## config.mk

```make
export PLATFORM = asap7
export DESIGN_NAME = pipe_stage_reg_flat
export DESIGN_NICKNAME = d
export VERILOG_FILES = /design/src/rtl/pipe_stage_reg_if.sv /design/src/rtl/pipe_stage_reg.sv /design/src/flat_wrapper.sv
export SDC_FILE = /design/constraint.sdc
export NUM_CORES = 1
export LEC_CHECK = 0
export BUFFER_PORTS_ARGS = -buffer_cell BUFx2_ASAP7_75t_R
export CORE_UTILIZATION = 30
export CORNER = TC
export DETAILED_ROUTE_END_ITERATION = 8
export PLACE_DENSITY = 0.57
export SETUP_SLACK_MARGIN = 2.0
export SLEW_MARGIN = 20
export SYNTH_ARGS = -nofsm -noshare
export SYNTH_HDL_FRONTEND = slang
export SYNTH_SLANG_ARGS = --single-unit
```

## constraint.sdc

```tcl
# times in ps, capacitances in fF
create_clock -name clk -period 230 [get_ports clk]
set_input_delay 46 -clock clk [delete_from_list [all_inputs] [get_ports clk]]
set_output_delay 46 -clock clk [all_outputs]
set_load 5 [all_outputs]
```

## src/rtl/pipe_stage_reg_if.sv

```systemverilog
// Handshake/bus bundle for one pipeline stage register.
//   master : upstream/control side; drives in_*, stall_in, flush and observes out_*, busy_*.
//   slave  : the stage register itself.
// Signals:
//   in_valid/in_data/in_keep/in_tnew/in_busy : upstream instruction and its attributes
//   stall_in : hold request; flush : replace contents with a bubble
//   out_valid/out_data/out_keep/out_tnew     : registered stage contents
//   busy_out/busy_cnt : multi-cycle occupancy indication and remaining cycles
interface pipe_stage_reg_if #(
  parameter int unsigned DATA_W = 128,
  parameter int unsigned KEEP_W = 32,
  parameter int unsigned TNEW_W = 2,
  parameter int unsigned BUSY_W = 4
) ();
  logic              in_valid;
  logic [DATA_W-1:0] in_data;
  logic [KEEP_W-1:0] in_keep;
  logic [TNEW_W-1:0] in_tnew;
  logic [BUSY_W-1:0] in_busy;
  logic              stall_in;
  logic              flush;
  logic              out_valid;
  logic [DATA_W-1:0] out_data;
  logic [KEEP_W-1:0] out_keep;
  logic [TNEW_W-1:0] out_tnew;
  logic              busy_out;
  logic [BUSY_W-1:0] busy_cnt;

  modport master (
    output in_valid, in_data, in_keep, in_tnew, in_busy, stall_in, flush,
    input  out_valid, out_data, out_keep, out_tnew, busy_out, busy_cnt
  );

  modport slave (
    input  in_valid, in_data, in_keep, in_tnew, in_busy, stall_in, flush,
    output out_valid, out_data, out_keep, out_tnew, busy_out, busy_cnt
  );
endinterface

```

## src/rtl/pipe_stage_reg.sv

```systemverilog
// Generic pipeline stage register for the five-stage MIPS core.
// Provides valid bit, stall (hold), flush (bubble that keeps the side-band PC field),
// saturating Tnew countdown that keeps running while held, and a multi-cycle occupancy
// counter so an MDU-style op can hold the stage for in_busy extra cycles.
// Ports:
//   clk : clock
//   rst : synchronous, active-high reset
//   bus : pipe_stage_reg_if.slave (in_* / stall_in / flush in, out_* / busy_* out)
// Update priority on each clock edge: rst > flush > hold > load.
module pipe_stage_reg #(
  parameter int unsigned DATA_W    = 128,
  parameter int unsigned KEEP_W    = 32,
  parameter int unsigned TNEW_W    = 2,
  parameter int unsigned BUSY_W    = 4,
  parameter bit          DECR_TNEW = 1'b1
) (
  input logic             clk,
  input logic             rst,
  pipe_stage_reg_if.slave bus
);

  localparam logic [TNEW_W-1:0] TnewOne = TNEW_W'(1);
  localparam logic [BUSY_W-1:0] BusyOne = BUSY_W'(1);

  logic              valid_q, valid_d;
  logic [DATA_W-1:0] data_q,  data_d;
  logic [KEEP_W-1:0] keep_q,  keep_d;
  logic [TNEW_W-1:0] tnew_q,  tnew_d;
  logic [BUSY_W-1:0] busy_q,  busy_d;
  logic              busy_nz;
  logic              hold;

  // Tnew floors at zero; with DECR_TNEW=0 it is passed through untouched.
  function automatic logic [TNEW_W-1:0] sat_dec(input logic [TNEW_W-1:0] x);
    if (!DECR_TNEW || (x == '0)) begin
      return x;
    end
    return x - TnewOne;
  endfunction

  assign busy_nz = (busy_q != '0);
  assign hold    = bus.stall_in | busy_nz;

  always_comb begin
    valid_d = valid_q;
    data_d  = data_q;
    keep_d  = keep_q;
    tnew_d  = tnew_q;
    busy_d  = busy_q;
    if (bus.flush) begin
      // Bubble still carries the PC of the flushed slot for exception reporting.
      valid_d = 1'b0;
      data_d  = '0;
      keep_d  = bus.in_keep;
      tnew_d  = '0;
      busy_d  = '0;
    end else if (hold) begin
      // Contents frozen, but hazard and occupancy countdowns keep running.
      tnew_d = sat_dec(tnew_q);
      if (busy_nz) begin
        busy_d = busy_q - BusyOne;
      end
    end else if (bus.in_valid) begin
      valid_d = 1'b1;
      data_d  = bus.in_data;
      keep_d  = bus.in_keep;
      tnew_d  = sat_dec(bus.in_tnew);
      busy_d  = bus.in_busy;
    end else begin
      valid_d = 1'b0;
      data_d  = '0;
      keep_d  = bus.in_keep;
      tnew_d  = '0;
      busy_d  = '0;
    end
  end

  always_ff @(posedge clk) begin
    if (rst) begin
      valid_q <= 1'b0;
      data_q  <= '0;
      keep_q  <= '0;
      tnew_q  <= '0;
      busy_q  <= '0;
    end else begin
      valid_q <= valid_d;
      data_q  <= data_d;
      keep_q  <= keep_d;
      tnew_q  <= tnew_d;
      busy_q  <= busy_d;
    end
  end

  assign bus.out_valid = valid_q;
  assign bus.out_data  = data_q;
  assign bus.out_keep  = keep_q;
  assign bus.out_tnew  = tnew_q;
  assign bus.busy_cnt  = busy_q;
  assign bus.busy_out  = busy_nz;

endmodule

```

## src/flat_wrapper.sv

```systemverilog
// flat-port wrapper written by rule: the top's interface ports become plain ports
module pipe_stage_reg_flat 
#(
  parameter int unsigned DATA_W    = 128,
  parameter int unsigned KEEP_W    = 32,
  parameter int unsigned TNEW_W    = 2,
  parameter int unsigned BUSY_W    = 4,
  parameter bit          DECR_TNEW = 1'b1
)
  (clk, rst, bus_in_valid, bus_in_data, bus_in_keep, bus_in_tnew, bus_in_busy, bus_stall_in, bus_flush, bus_out_valid, bus_out_data, bus_out_keep, bus_out_tnew, bus_busy_out, bus_busy_cnt);
  pipe_stage_reg_if #(.DATA_W(DATA_W), .KEEP_W(KEEP_W), .TNEW_W(TNEW_W), .BUSY_W(BUSY_W)) bus_i ();
  input logic clk;
  input logic rst;
  input wire logic [$bits(bus_i.in_valid)-1:0] bus_in_valid;
  input wire logic [$bits(bus_i.in_data)-1:0] bus_in_data;
  input wire logic [$bits(bus_i.in_keep)-1:0] bus_in_keep;
  input wire logic [$bits(bus_i.in_tnew)-1:0] bus_in_tnew;
  input wire logic [$bits(bus_i.in_busy)-1:0] bus_in_busy;
  input wire logic [$bits(bus_i.stall_in)-1:0] bus_stall_in;
  input wire logic [$bits(bus_i.flush)-1:0] bus_flush;
  output wire logic [$bits(bus_i.out_valid)-1:0] bus_out_valid;
  output wire logic [$bits(bus_i.out_data)-1:0] bus_out_data;
  output wire logic [$bits(bus_i.out_keep)-1:0] bus_out_keep;
  output wire logic [$bits(bus_i.out_tnew)-1:0] bus_out_tnew;
  output wire logic [$bits(bus_i.busy_out)-1:0] bus_busy_out;
  output wire logic [$bits(bus_i.busy_cnt)-1:0] bus_busy_cnt;
  assign bus_i.in_valid = bus_in_valid;
  assign bus_i.in_data = bus_in_data;
  assign bus_i.in_keep = bus_in_keep;
  assign bus_i.in_tnew = bus_in_tnew;
  assign bus_i.in_busy = bus_in_busy;
  assign bus_i.stall_in = bus_stall_in;
  assign bus_i.flush = bus_flush;
  assign bus_out_valid = bus_i.out_valid;
  assign bus_out_data = bus_i.out_data;
  assign bus_out_keep = bus_i.out_keep;
  assign bus_out_tnew = bus_i.out_tnew;
  assign bus_busy_out = bus_i.busy_out;
  assign bus_busy_cnt = bus_i.busy_cnt;
  pipe_stage_reg #(.DATA_W(DATA_W), .KEEP_W(KEEP_W), .TNEW_W(TNEW_W), .BUSY_W(BUSY_W), .DECR_TNEW(DECR_TNEW)) u_core (.clk(clk), .rst(rst), .bus(bus_i));
endmodule
```

Word level (Yosys, flattened, before mapping)
Index checks and enable logic that the tools add are counted.
Cells by class
  add/subtract/negate cells: 3
  reduce and logical (&&, ||, !) cells: 4
  equality and inequality tests: 3
  bitwise gates (word level): 1
  multiplexer cells: 19
Operators by type and width (count)
  2-to-1 mux 128 bit: 1
  2-to-1 mux 32 bit: 2
  2-to-1 mux 4 bit: 3
  2-to-1 mux 2 bit: 5
  2-to-1 mux 1 bit: 8
  logical NOT 2 bit: 2
  nonzero test 4 bit: 1
  subtractor 2 x 1 -> 2 bit, second input constant: 2
  subtractor 4 x 1 -> 4 bit, second input constant: 1
  != test 3 bit, second input constant: 1
  != test 2 x 1 -> 1 bit, second input constant: 1
  != test 2 bit, second input constant: 1
  OR reduction 2 bit: 1
  OR 1 bit: 1
Word-level totals
  output and inout port bits: 168
  word-level logic and storage cells: 35
  register bits after elaboration: 167
  bits of input ports: 171

Logic depth before layout (Yosys ltp)
Gate-level depths: netlist (run 1).
  depth after elaboration: 8
  depth in mapped cells: 6
  gate-level depth less buffers: 3

Least setup slack after synthesis (run 1)
No wires, ideal clock.
  path kind: reg2reg
  start point: register u_core.busy_q[1], in the netlist u_core.bus.busy_cnt[1]
  end point: register u_core.data_q[34], in the netlist u_core.bus.out_data[34]
  required time: 212.0 ps
  stages on the path, launching flop included: 7
  arrival: 222.6 ps
  clock period less this slack: 240.5 ps
  setup time: 18.0 ps
  setup slack: -10.5 ps
  buffers on the path: 3
  path through: DFFHQNx1 AND4x1 BUFx6f BUFx12f BUFx12f AND4x1 OA21x2
On the way
  word-level cells in the longest chain between the ends: 2
Ends and longest elaborated chain
  start, declared: RTL line pipe_stage_reg.sv:29  | logic [BUSY_W-1:0] busy_q, busy_d;
  start signal, assigned: RTL line pipe_stage_reg.sv:90  | busy_q <= busy_d;
  nonzero test 4 bit: RTL line pipe_stage_reg.sv:41  | assign busy_nz = (busy_q != '0);
  OR 1 bit: RTL line pipe_stage_reg.sv:42  | assign hold = bus.stall_in | busy_nz;
  end signal, assigned: RTL line pipe_stage_reg.sv:87  | data_q <= data_d;
  end, declared: RTL line pipe_stage_reg.sv:26  | logic [DATA_W-1:0] data_q, data_d;
Every way passes these cells.
A chain may end at the register's enable or synchronous reset.

Worst setup path after layout (run 1)
  start point: register u_core.busy_q[1], in the netlist u_core.bus.busy_cnt[1]
  end point: output port bus_busy_out
On the way
  word-level cells in the longest chain between the ends: 1
Ends and longest elaborated chain
  nonzero test 4 bit: RTL line pipe_stage_reg.sv:41
  end, declared: RTL line flat_wrapper.sv:25  | output wire logic [$bits(bus_i.busy_out)-1:0] bus_busy_out;
Every way passes these cells.

==> impl_metrics.sql, run 1 <==
INSERT INTO impl_metrics (metric_group, metric, value, unit) VALUES
('outcome', 'run_status', 'complete, but fails checks', ''),
('outcome', 'violations', 'negative setup slack', ''),
('drt', 'antenna_nets_post_route', '0', ''),
('synth', 'synthTopCellsByArea', 'DFFHQNx1_ASAP7_75t_R, AOI21x1_ASAP7_75t_R, OA21x2_ASAP7_75t_R, AND4x1_ASAP7_75t_R, INVx1_ASAP7_75t_R', ''),
('final_layout', 'post_layout_nonfiller_instances', '1832', ''),
('timing', 'timing.final.hold_violations', '0', ''),
('min_path', 'holdPathStages', '4', ''),
('synth', 'synth_seq_cells', '167', ''),
('synth', 'yosysUniqueCellTypes', '23', ''),
('synth', 'yosys.cell_count.top_type', 'INVx1_ASAP7_75t_R', ''),
('clock_tree', 'clock_tree.buffer_depth', '2', ''),
('placement', 'dp.final_hpwl', '2.401', 'mm'),
('die', 'initial_core_util', '30.21', '%'),
('clock_tree', 'cts_sinks', '167', ''),
('placement', 'post-place-cells', '1422', ''),
('die', 'dieArea', '487.4', 'µm²'),
('placement', 'io_buffer_count', '338', ''),
('synth', 'synth_compound_area_share', '29.79', '%'),
('drt', 'wl_per_instance', '2.008', 'µm'),
('synth', 'synth_cells', '946', ''),
('final_layout', 'fraction_of_layout_instances_using_a_drive_strength_above_1', '60.33', '%'),
('timing', 'fin_crit_sh', '126.8', '%'),
('setup_path', 'reg2reg_from', 'u_core.bus.busy_cnt[1]$_SDFFE_PP0P_', ''),
('synth', 'netlist_top_cells_count', 'INVx1_ASAP7_75t_R, DFFHQNx1_ASAP7_75t_R, OA21x2_ASAP7_75t_R, AND4x1_ASAP7_75t_R, AOI21x1_ASAP7_75t_R', ''),
('die', 'floorplan.die.width', '22.08', 'µm'),
('setup_path', 'worst-path-max-fanout', '2', ''),
('timing', 'postLayoutSetupSlackWorst', '-61.67', 'ps'),
('timing', 'finalCriticalPeriod', '291.7', 'ps'),
('timing', 'timing.clock.skew', '5.371', 'ps'),
('run', 'max_cap_viol_count', '0', ''),
('global_routing', 'grt-ovfl-total', '0', ''),
('setup_path', 'reg2reg_slack', '-48', 'ps'),
('min_path', 'hold_class', 'in2reg', ''),
('synth', 'synth_simple_gate_area_share', '14.22', '%'),
('drt', 'drt_pre_antenna_iters', '3', ''),
('synth', 'yosys_most_used_dff', 'DFFHQNx1_ASAP7_75t_R', ''),
('setup_path', 'required_time_of_the_critical_path', '184', 'ps'),
('setup_path', 'timing.critical_path.to_type', 'output port', ''),
('synth', 'largest_family_of_logic_cells_by_synthesized_area', 'compound AO/OA/AOI/OAI gates', ''),
('power_and_ir_drop', 'power.static_leakage', '219.4', 'nW'),
('synth', 'adder_and_majority_cell_fraction_of_the_synthesized_area', '0', '%'),
('min_path', 'min_delay_worst_endpoint', 'u_core.bus.out_data[87]$_SDFFE_PP0N_', ''),
('synth', 'netlist_area', '120.9', 'µm²'),
('clock_tree', 'tritoncts.num_buffers', '17', ''),
('placement', 'post_dp_cell_area', '150.8', 'µm²'),
('setup_path', 'start_kind', 'register', ''),
('setup_path', 'cp.arrival', '246', 'ps'),
('placement', 'gpl.final_weighted_congestion', '0.5495', ''),
('power_and_ir_drop', 'max-vdd-ir-drop', '5.209', 'mV'),
('clock_tree', 'clock_tree_root_driver_cell', 'BUFx4_ASAP7_75t_R', ''),
('final_layout', 'final_nets', '1842', ''),
('die', 'die-height', '22.08', 'µm'),
('synth', 'postSynthNetCount', '1117', ''),
('synth', 'post_synth.cell_area_avg', '0.1278', 'µm²'),
('timing', 'rsz_0062_raised_after_global_routing', 'true', ''),
('timing', 'setup_viol_count_final', '190', ''),
('drt', 'routed-via-count', '11680', ''),
('setup_path', 'critical_path.reg2reg.endpoint', 'u_core.bus.out_tnew[1]$_SDFFE_PP0P_', ''),
('die', 'floorplan.io_pins', '339', ''),
('synth', 'synth-seq-area-share', '40.27', '%'),
('timing', 'maxSlewViolCount', '0', ''),
('timing', 'worst_slew_margin_relative_to_its_limit', '63.64', '%'),
('timing', 'achievable-frequency', '3.429', 'GHz'),
('drt', 'wl', '3.678', 'mm'),
('final_layout', 'final_design_area_no_fill', '195.8', 'µm²'),
('die', 'rows', '74', ''),
('drt', 'drc', '0', ''),
('clock_tree', 'clk-insertion-delay-late', '87', 'ps'),
('synth', 'synth_top_area_share', '40.27', '%'),
('setup_path', 'worstSetupStartpoint', 'u_core.bus.busy_cnt[1]$_SDFFE_PP0P_', ''),
('synth', 'yosysWarningCount', '1', '');
[worst max-delay path: stages, from the launching register on]
cell                  delay [ps]
DFFHQNx1_ASAP7_75t_R          56
AND4x1_ASAP7_75t_R            39
BUFx6f_ASAP7_75t_R            21
BUFx6f_ASAP7_75t_R            17
INVx4_ASAP7_75t_R              6
BUFx6f_ASAP7_75t_R            18
[layout by cell type, fill, tap and decap left out, types with 2 or more instances in the layout]
cell                  Yosys  routed
BUFx4f_ASAP7_75t_R        1      11
INVx3_ASAP7_75t_R         0       2
BUFx3_ASAP7_75t_R        17     362
BUFx10_ASAP7_75t_R        0      22
BUFx6f_ASAP7_75t_R        1      32
INVx5_ASAP7_75t_R         0       3
NOR2x1_ASAP7_75t_R        2       2
AND4x1_ASAP7_75t_R      132     132
DFFHQNx1_ASAP7_75t_R    167     167
AOI21x1_ASAP7_75t_R     130     130
AND3x1_ASAP7_75t_R        2       2
INVx2_ASAP7_75t_R         0       4
INVx4_ASAP7_75t_R         0       2
BUFx24_ASAP7_75t_R        0       6
AOI221x1_ASAP7_75t_R     32      32
OA21x2_ASAP7_75t_R      134     134
AOI211x1_ASAP7_75t_R      2       2
INVx1_ASAP7_75t_R       203     196
AND2x2_ASAP7_75t_R       33      33
BUFx4_ASAP7_75t_R        12       2
BUFx12f_ASAP7_75t_R      10      31
BUFx2_ASAP7_75t_R        60     369
AND5x1_ASAP7_75t_R        2       2
[flip-flops by register name, summed over array words and instances (netlist names)]
name,flops
u_core.bus.busy_cnt,4
u_core.bus.out_data,128
u_core.bus.out_keep,32
u_core.bus.out_tnew,2
u_core.bus.out_valid,1
[per-layer routing]
layer | up-vias | wire length (µm) | track usage, %
M7 | - | 0 | 0
M6 | 0 | 0 | 0
M5 | 0 | 147 | 2.971
M4 | 168 | 409 | 3.867
M3 | 719 | 1720 | 17.78
M2 | 6156 | 1400 | 19.96
M1 | 4636 | - | -
[what timing repair did]
action / CTS / global route
hold buffers: 197 / 2
setup endpoints to repair: 281 / 334
gates cloned: 19 / 1
setup buffers: 135 / 29
pin swaps: 16 / 2
hold endpoints to repair: 165 / 3
resized for setup: 264 / 21
[cell families (layout without fill, tap and decap cells)]
family,after synthesis,count (layout)
buffers and inverters,304,1042
xor gates and xnor gates,1,1
AOI/OAI and AO/OA,301,301
DFF,167,167
and+or+nand+nor,173,173
[through the flow]
stage / hold WS, ps / setup TNS, ps / setup WS [ps] / total power, mW / util [%]
after floorplan: 56.73 / -810.3 / -8.919 / 1.356 / -
after global placement: 72.10 / -410.2 / -8.729 / 1.492 / 37.67
after detailed placement: 72.40 / -624.0 / -11.54 / 1.493 / 37.67
after CTS: 0.2793 / -5237 / -66.52 / 2.642 / 48.09
after global routing: 2.253 / -7413 / -77.23 / 2.724 / 48.91
final: 10.78 / -4163 / -61.67 / 2.656 / 48.91
[power by group]
group | internal [mW] | switching (mW) | leakage (nW)
sequential | 0.905 | 0.0181 | 37.0
combinational | 0.443 | 0.380 | 173
clock | 0.558 | 0.351 | 9.58
total | 1.91 | 0.749 | 219
[area by class of cell]
type	count	area (µm²)
Fill cell	1878	204.5
Timing Repair Buffer	807	73.91
Multi-Input combinational cell	475	53.38
Sequential cell	167	48.70
Inverter	203	9.054
Clock buffer	28	6.065
Tap cell	148	4.316
Clock inverter	4	0.3791
[how the worst max path moves through the flow]
stage | endpoint | cells past startpoint
floorplan | u_core.bus.out_data[34]$_SDFFE_PP0N_ | 6
detailed placement | u_core.bus.out_data[119]$_SDFFE_PP0N_ | 5
global route | bus_busy_out | 5
finish | bus_busy_out | 5
CTS | bus_busy_out | 5
global placement | u_core.bus.out_data[20]$_SDFFE_PP0N_ | 5
Power figures use the tool's default switching activity.
==> inputs of run 2 (changes only) <==
--- a/config.mk
+++ b/config.mk
@@ -6,6 +6,7 @@
 export NUM_CORES = 1
 export LEC_CHECK = 0
 export BUFFER_PORTS_ARGS = -buffer_cell BUFx2_ASAP7_75t_R
+export CORE_MARGIN = 1.5
 export CORE_UTILIZATION = 30
 export CORNER = TC
 export DETAILED_ROUTE_END_ITERATION = 8
==> run 2 against run 1 <==
Net effect: the run still ends with negative setup slack unresolved; power decreased by 0.77%; largest cell class unchanged; via count increased by 0.55%; sequential cell count unchanged; highest routed layer unchanged; cell area increased by 2.0%; die area increased by 9.3%.
==> impl_metrics.sql, run 2 (same netlist as run 1, synthesis figures left out) <==
INSERT INTO impl_metrics (metric_group, metric, value, unit) VALUES
('outcome', 'run_status', 'complete, but fails checks', ''),
('outcome', 'violations', 'negative setup slack', ''),
('global_routing', 'grt_pass1_wl', '6.056', 'mm'),
('power_and_ir_drop', 'power.static_leakage', '228.9', 'nW'),
('drt', 'antenna_nets_post_route', '0', ''),
('final_layout', 'layout.cells.most_common_list', 'BUFx3_ASAP7_75t_R, BUFx2_ASAP7_75t_R, INVx1_ASAP7_75t_R, DFFHQNx1_ASAP7_75t_R, OA21x2_ASAP7_75t_R', ''),
('power_and_ir_drop', 'max-vdd-ir-drop', '5.953', 'mV'),
('timing', 'final.setup.tns', '-5868', 'ps'),
('final_layout', 'most_frequent_standard_cell_in_the_layout_excluding_fill_and_tap_cells', 'BUFx3_ASAP7_75t_R', ''),
('setup_path', 'worstSetupPathType', 'reg2out', ''),
('final_layout', 'final_nets', '1868', ''),
('timing', 'rsz_0062_raised_after_global_routing', 'true', ''),
('global_routing', 'grt-ovfl-total', '0', ''),
('placement', 'io_buffer_count', '338', ''),
('setup_path', 'start_kind', 'register', ''),
('global_routing', 'grt_use_total', '8.857', '%'),
('placement', 'dp.final_hpwl', '2.595', 'mm'),
('min_path', 'hold_class', 'in2reg', ''),
('timing', 'maxSlewViolCount', '0', ''),
('die', 'floorplan.io_pins', '339', ''),
('clock_tree', 'cts.reportedPaths.clkPinSlew', '19', 'ps'),
('die', 'dieArea', '532.5', 'µm²'),
('die', 'floorplan.die.width', '23.08', 'µm'),
('global_routing', 'grt_util_m2', '19.05', '%'),
('final_layout', 'area_added_between_synthesis_and_finish', '65.17', '%'),
('drt', 'drc', '0', ''),
('drt', 'routed-via-count', '11740', ''),
('timing', 'tightestPinTransition', '133.3', 'ps'),
('timing', 'finalCriticalPeriod', '280.6', 'ps'),
('clock_tree', 'clock_tree_root_driver_cell', 'BUFx4_ASAP7_75t_R', ''),
('timing', 'achievable-frequency', '3.564', 'GHz'),
('global_routing', 'grt-busiest-layer', 'M2', ''),
('final_layout', 'diodes_inserted', '0', ''),
('die', 'die-height', '23.08', 'µm'),
('global_routing', 'pin_count_of_the_biggest_net_entering_global_routing', '67', ''),
('timing', 'worst_slew_margin_relative_to_its_limit', '58.35', '%'),
('final_layout', 'filler_cell_count', '1851', ''),
('clock_tree', 'cts_sinks', '167', ''),
('setup_path', 'required_time_of_the_critical_path', '184', 'ps'),
('drt', 'wl_per_instance', '2.143', 'µm'),
('drt', 'dr.first_iter.drc_count', '207', ''),
('timing', 'fin_crit_sh', '122.0', '%'),
('timing', 'setup_viol_count_final', '211', ''),
('run', 'max_cap_viol_count', '0', ''),
('setup_path', 'worst-path-max-fanout', '2', ''),
('final_layout', 'largest_register_ffs', '128', ''),
('final_layout', 'fraction_of_layout_instances_using_a_drive_strength_above_1', '61.11', '%'),
('timing', 'timing.clock.skew', '5.223', 'ps'),
('clock_tree', 'tritoncts.num_buffers', '17', ''),
('timing', 'postLayoutSetupSlackWorst', '-50.58', 'ps'),
('clock_tree', 'clock_tree.buffer_depth', '2', ''),
('drt', 'drt_pre_antenna_iters', '4', ''),
('power_and_ir_drop', 'cellPowerDensity', '13200', 'mW/mm²'),
('placement', 'post_dp_cell_area', '149.1', 'µm²'),
('setup_path', 'timing.critical_path.to_type', 'output port', ''),
('clock_tree', 'h-tree-depth', '4', ''),
('drt', 'vias_per_cell', '6.327', ''),
('global_routing', 'globalRoutem3Util', '16.91', '%'),
('timing', 'timing.final.hold_violations', '0', ''),
('setup_path', 'cp.arrival', '235', 'ps'),
('global_routing', 'vias_in_the_first_global_route', '11380', ''),
('placement', 'gpl.final_weighted_congestion', '0.5539', ''),
('clock_tree', 'clk-insertion-delay-late', '88', 'ps'),
('power_and_ir_drop', 'total_power_of_the_final_layout', '2.636', 'mW'),
('timing', 'finalHoldWorstSlack', '10.05', 'ps'),
('die', 'initial_core_util', '30.62', '%'),
('final_layout', 'post-route-util', '50.58', '%'),
('die', 'placeableCoreArea', '394.9', 'µm²'),
('final_layout', 'final_design_area_no_fill', '199.7', 'µm²'),
('drt', 'wl', '3.977', 'mm'),
('global_routing', 'grt.m4_usage', '4.774', '%'),
('die', 'rows', '73', ''),
('clock_tree', 'cts_tree', 'built', '');
## run 2: worst max-delay path, stage by stage (launching register included)
cell and delay (ps):
DFFHQNx1_ASAP7_75t_R 56, AND4x2_ASAP7_75t_R 44, BUFx12f_ASAP7_75t_R 21, INVx4_ASAP7_75t_R 6
BUFx6f_ASAP7_75t_R 18
## run 2: final cells by class
cell class | count | area [µm²] | share of cell area (%)
clock inverter | 6 | 0.5540 | 0.2774
clock buffer | 26 | 5.132 | 2.570
inverter | 203 | 9.040 | 4.526
timing repair buffer | 833 | 78.25 | 39.18
sequential | 167 | 48.70 | 24.38
multi-input combinational | 475 | 53.80 | 26.94
tap | 146 | 4.257 | 2.132
## run 2: what timing repair did
| item | 4_1_cts | 5_1_grt |
|---|---|---|
| hold endpoints to repair | 164 | 1 |
| endpoints found under the setup margin | 315 | 334 |
| gates resized for setup | 299 | 38 |
| cloned | 24 | 0 |
| hold buffers | 196 | 1 |
| setup buffers | 154 | 59 |
| pin swaps | 35 | 51 |
## run 2: worst paths after layout
path	start	endpoint	slack (ps)	cells past startpoint
hold reg to reg	u_core.bus.out_data[118]$_SDFFE_PP0N_	u_core.bus.out_data[118]$_SDFFE_PP0N_	72	2
hold / removal	bus_in_data[93]	u_core.bus.out_data[93]$_SDFFE_PP0N_	10	4
setup / recovery	u_core.bus.busy_cnt[1]$_SDFFE_PP0P_	bus_busy_out	-51	4
setup reg to reg	u_core.bus.busy_cnt[1]$_SDFFE_PP0P_	u_core.bus.out_data[14]$_SDFFE_PP0N_	-49	9
## run 2: layer usage
metal	wire, µm	part of all wire [%]
M7	0	0
M6	0	0
M5	187	4.7
M4	474	12
M3	1824	46
M2	1491	37
## run 2: per-stage QoR
step / setup slack (ps) / std cells
final: -50.58 / 1856
after global routing: -63.07 / 1856
after CTS: -57.16 / 1808
after detailed placement: -11.12 / 1403
after global placement: -8.562 / 1403
after floorplan: -8.919 / 946
## run 2: power breakdown
part	internal (mW)	switching, mW
Clock	0.472	0.346
Combinational	0.498	0.397
Sequential	0.905	0.0178
Total	1.87	0.761
==> inputs of run 3 (changes only) <==
--- a/config.mk
+++ b/config.mk
@@ -11,7 +11,7 @@
 export CORNER = TC
 export DETAILED_ROUTE_END_ITERATION = 8
 export PLACE_DENSITY = 0.57
-export SETUP_SLACK_MARGIN = 2.0
+export SETUP_SLACK_MARGIN = 50.0
 export SLEW_MARGIN = 20
 export SYNTH_ARGS = -nofsm -noshare
 export SYNTH_HDL_FRONTEND = slang
==> run 3 against run 2 <==
Net effect: the run still ends with negative setup slack unresolved; via count increased by 0.94%; cell count grew 2.4%; first-iteration DRC count is 37% lower; sequential cell count unchanged; power rose by 2.6%; setup slack got worse by 18 ps; clock power rose by 2.9%; clock skew up 0.85 ps; routed wire length unchanged; maximum frequency shrank 5.9%; die area unchanged; sequential share of layout area fell by 0.62 points; critical endpoint is now u_core.bus.out_data[118]$_SDFFE_PP0N_.
==> impl_metrics.sql, run 3 (same netlist as run 1, synthesis figures left out) <==
INSERT INTO impl_metrics (metric_group, metric, value, unit) VALUES
('outcome', 'run_status', 'complete, but fails checks', ''),
('outcome', 'violations', 'negative setup slack', ''),
('final_layout', 'register_area', '48.70', 'µm²'),
('final_layout', 'filler_cell_count', '1803', ''),
('global_routing', 'grt-ovfl-total', '0', ''),
('power_and_ir_drop', 'power.static_leakage', '238.1', 'nW'),
('setup_path', 'required_time_of_the_critical_path', '305', 'ps'),
('final_layout', 'multiInputGateArea', '53.80', 'µm²'),
('min_path', 'hold_class', 'in2reg', ''),
('placement', 'io_buffer_count', '338', ''),
('setup_path', 'worstSetupPathType', 'reg2reg', ''),
('timing', 'fin_crit_sh', '129.6', '%'),
('global_routing', 'pin_count_of_the_biggest_net_entering_global_routing', '67', ''),
('drt', 'wl_per_instance', '2.092', 'µm'),
('setup_path', 'reg2reg_slack', '-68', 'ps'),
('timing', 'worst_slew_margin_relative_to_its_limit', '62.82', '%'),
('clock_tree', 'clock_tree_root_driver_cell', 'BUFx4_ASAP7_75t_R', ''),
('drt', 'wl_m2', '1.483', 'mm'),
('clock_tree', 'clock_tree.buffer_depth', '2', ''),
('placement', 'gpl.final_weighted_congestion', '0.5551', ''),
('timing', 'finalCriticalPeriod', '298.1', 'ps'),
('drt', 'antenna_nets_post_route', '0', ''),
('final_layout', 'area_added_between_synthesis_and_finish', '69.46', '%'),
('final_layout', 'post_layout_nonfiller_instances', '1901', ''),
('drt', 'routed-wl-m4', '456', 'µm'),
('setup_path', 'cp.arrival', '373', 'ps'),
('placement', 'dp.final_hpwl', '2.594', 'mm'),
('clock_tree', 'clk-insertion-delay-late', '89', 'ps'),
('timing', 'timing.final.hold_violations', '0', ''),
('global_routing', 'vias_in_the_first_global_route', '11340', ''),
('drt', 'dr.first_iter.drc_count', '131', ''),
('clock_tree', 'cts_tree', 'built', ''),
('power_and_ir_drop', 'total_power_of_the_final_layout', '2.703', 'mW'),
('drt', 'drt_pre_antenna_iters', '4', ''),
('global_routing', 'grt_pass1_wl', '5.937', 'mm'),
('global_routing', 'grt_use_total', '8.643', '%'),
('final_layout', 'diodes_inserted', '0', ''),
('final_layout', 'fraction_of_layout_instances_using_a_drive_strength_above_1', '62.17', '%'),
('clock_tree', 'h-tree-depth', '4', ''),
('placement', 'post-place-cells', '1415', ''),
('timing', 'maxSlewViolCount', '0', ''),
('die', 'placeableCoreArea', '394.9', 'µm²'),
('drt', 'routed-via-count', '11850', ''),
('final_layout', 'layout.cells.most_common_list', 'BUFx3_ASAP7_75t_R, BUFx2_ASAP7_75t_R, INVx1_ASAP7_75t_R, DFFHQNx1_ASAP7_75t_R, OA21x2_ASAP7_75t_R', ''),
('die', 'dieArea', '532.5', 'µm²'),
('power_and_ir_drop', 'max-vdd-ir-drop', '5.151', 'mV'),
('timing', 'achievable-frequency', '3.354', 'GHz'),
('timing', 'final.setup.tns', '-7412', 'ps'),
('timing', 'tightestPinTransition', '119.0', 'ps'),
('power_and_ir_drop', 'cellPowerDensity', '13190', 'mW/mm²'),
('drt', 'vias_per_cell', '6.235', ''),
('setup_path', 'timing.critical_path.to_type', 'register', ''),
('clock_tree', 'cts_sinks', '167', ''),
('clock_tree', 'cts.reportedPaths.clkPinSlew', '18', 'ps'),
('die', 'die-height', '23.08', 'µm'),
('final_layout', 'final_nets', '1915', ''),
('timing', 'finalHoldWorstSlack', '10.57', 'ps'),
('timing', 'timing.clock.skew', '6.073', 'ps'),
('timing', 'setup_viol_count_final', '204', ''),
('run', 'max_cap_viol_count', '0', ''),
('drt', 'drc', '0', ''),
('die', 'rows', '73', ''),
('clock_tree', 'tritoncts.num_buffers', '17', ''),
('setup_path', 'start_kind', 'register', ''),
('die', 'floorplan.die.width', '23.08', 'µm'),
('setup_path', 'worst-path-max-fanout', '7', ''),
('drt', 'detailroute.wirelength.m3', '1.860', 'mm'),
('die', 'floorplan.io_pins', '339', ''),
('drt', 'wl', '3.977', 'mm'),
('final_layout', 'largest_register_ffs', '128', ''),
('timing', 'rsz_0062_raised_after_global_routing', 'true', ''),
('die', 'initial_core_util', '30.62', '%'),
('final_layout', 'most_frequent_standard_cell_in_the_layout_excluding_fill_and_tap_cells', 'BUFx3_ASAP7_75t_R', ''),
('timing', 'postLayoutSetupSlackWorst', '-68.15', 'ps');
## run 3: cell count changes in the layout (fill, tap and decap cells not counted), moves of 2 or more
cell / previous run / this run
BUFx12f_ASAP7_75t_R: 41 / 43
BUFx10_ASAP7_75t_R: 26 / 24
BUFx3_ASAP7_75t_R: 371 / 418
BUFx24_ASAP7_75t_R: 2 / 6
BUFx6f_ASAP7_75t_R: 41 / 37
INVx5_ASAP7_75t_R: 4 / 1
BUFx2_ASAP7_75t_R: 367 / 369
## run 3: timing repair
| action | 4_1_cts | 5_1_grt |
|---|---|---|
| hold endpoints to repair | 166 | 1 |
| hold buffers | 197 | 1 |
| pin swaps | 46 | 52 |
| gates cloned | 15 | 10 |
| resized for setup | 281 | 44 |
| setup endpoints to repair | 335 | 335 |
| setup buffers | 149 | 84 |
## run 3: final timing paths
path,startpoint,end,cells past startpoint
worst min register to register,u_core.bus.out_keep[12]$_SDFFE_PP0P_,u_core.bus.out_keep[12]$_SDFFE_PP0P_,2
worst max-delay path,u_core.bus.busy_cnt[1]$_SDFFE_PP0P_,u_core.bus.out_data[118]$_SDFFE_PP0N_,10
worst max register to register,u_core.bus.busy_cnt[1]$_SDFFE_PP0P_,u_core.bus.out_data[118]$_SDFFE_PP0N_,10
worst min-delay path,bus_in_data[113],u_core.bus.out_data[113]$_SDFFE_PP0N_,4
## run 3: layout make-up
type,count,area share (%)
timing repair buffer,880,40.65
multi-input combinational,475,26.25
sequential,167,23.76
inverter,203,4.418
clock buffer,28,2.753
tap,146,2.078
clock inverter,2,0.08538
## run 3: worst max-delay path: stages (launching register included)
cell and delay (ps):
DFFHQNx1_ASAP7_75t_R 55, AND4x2_ASAP7_75t_R 44, BUFx12f_ASAP7_75t_R 20, BUFx3_ASAP7_75t_R 16, BUFx6f_ASAP7_75t_R 15, BUFx12f_ASAP7_75t_R 17, BUFx6f_ASAP7_75t_R 17, BUFx12f_ASAP7_75t_R 19
BUFx12f_ASAP7_75t_R 21, AND4x1_ASAP7_75t_R 29, OA21x2_ASAP7_75t_R 22
## run 3: through the flow
step / area [µm²] / setup WS [ps] / utilization (%)
after floorplan: 121.3 / -8.919 / -
after global placement: 151.0 / -3.791 / 38.23
after detailed placement: 151.0 / -5.194 / 38.23
after CTS: 193.9 / -69.33 / 49.12
after global routing: 204.9 / -79.46 / 51.90
final: 204.9 / -68.15 / 51.90
## run 3: power breakdown
part | internal [mW] | switching [mW]
logic | 0.533 | 0.405
clock network | 0.510 | 0.332
registers | 0.906 | 0.0178
total | 1.95 | 0.755
## run 3: layer usage
metal	vias up	track usage [%]
M1	4780	-
M2	6209	18.30
M7	-	0
M3	695	16.78
M6	0	0
M5	2	2.941
M4	167	4.340
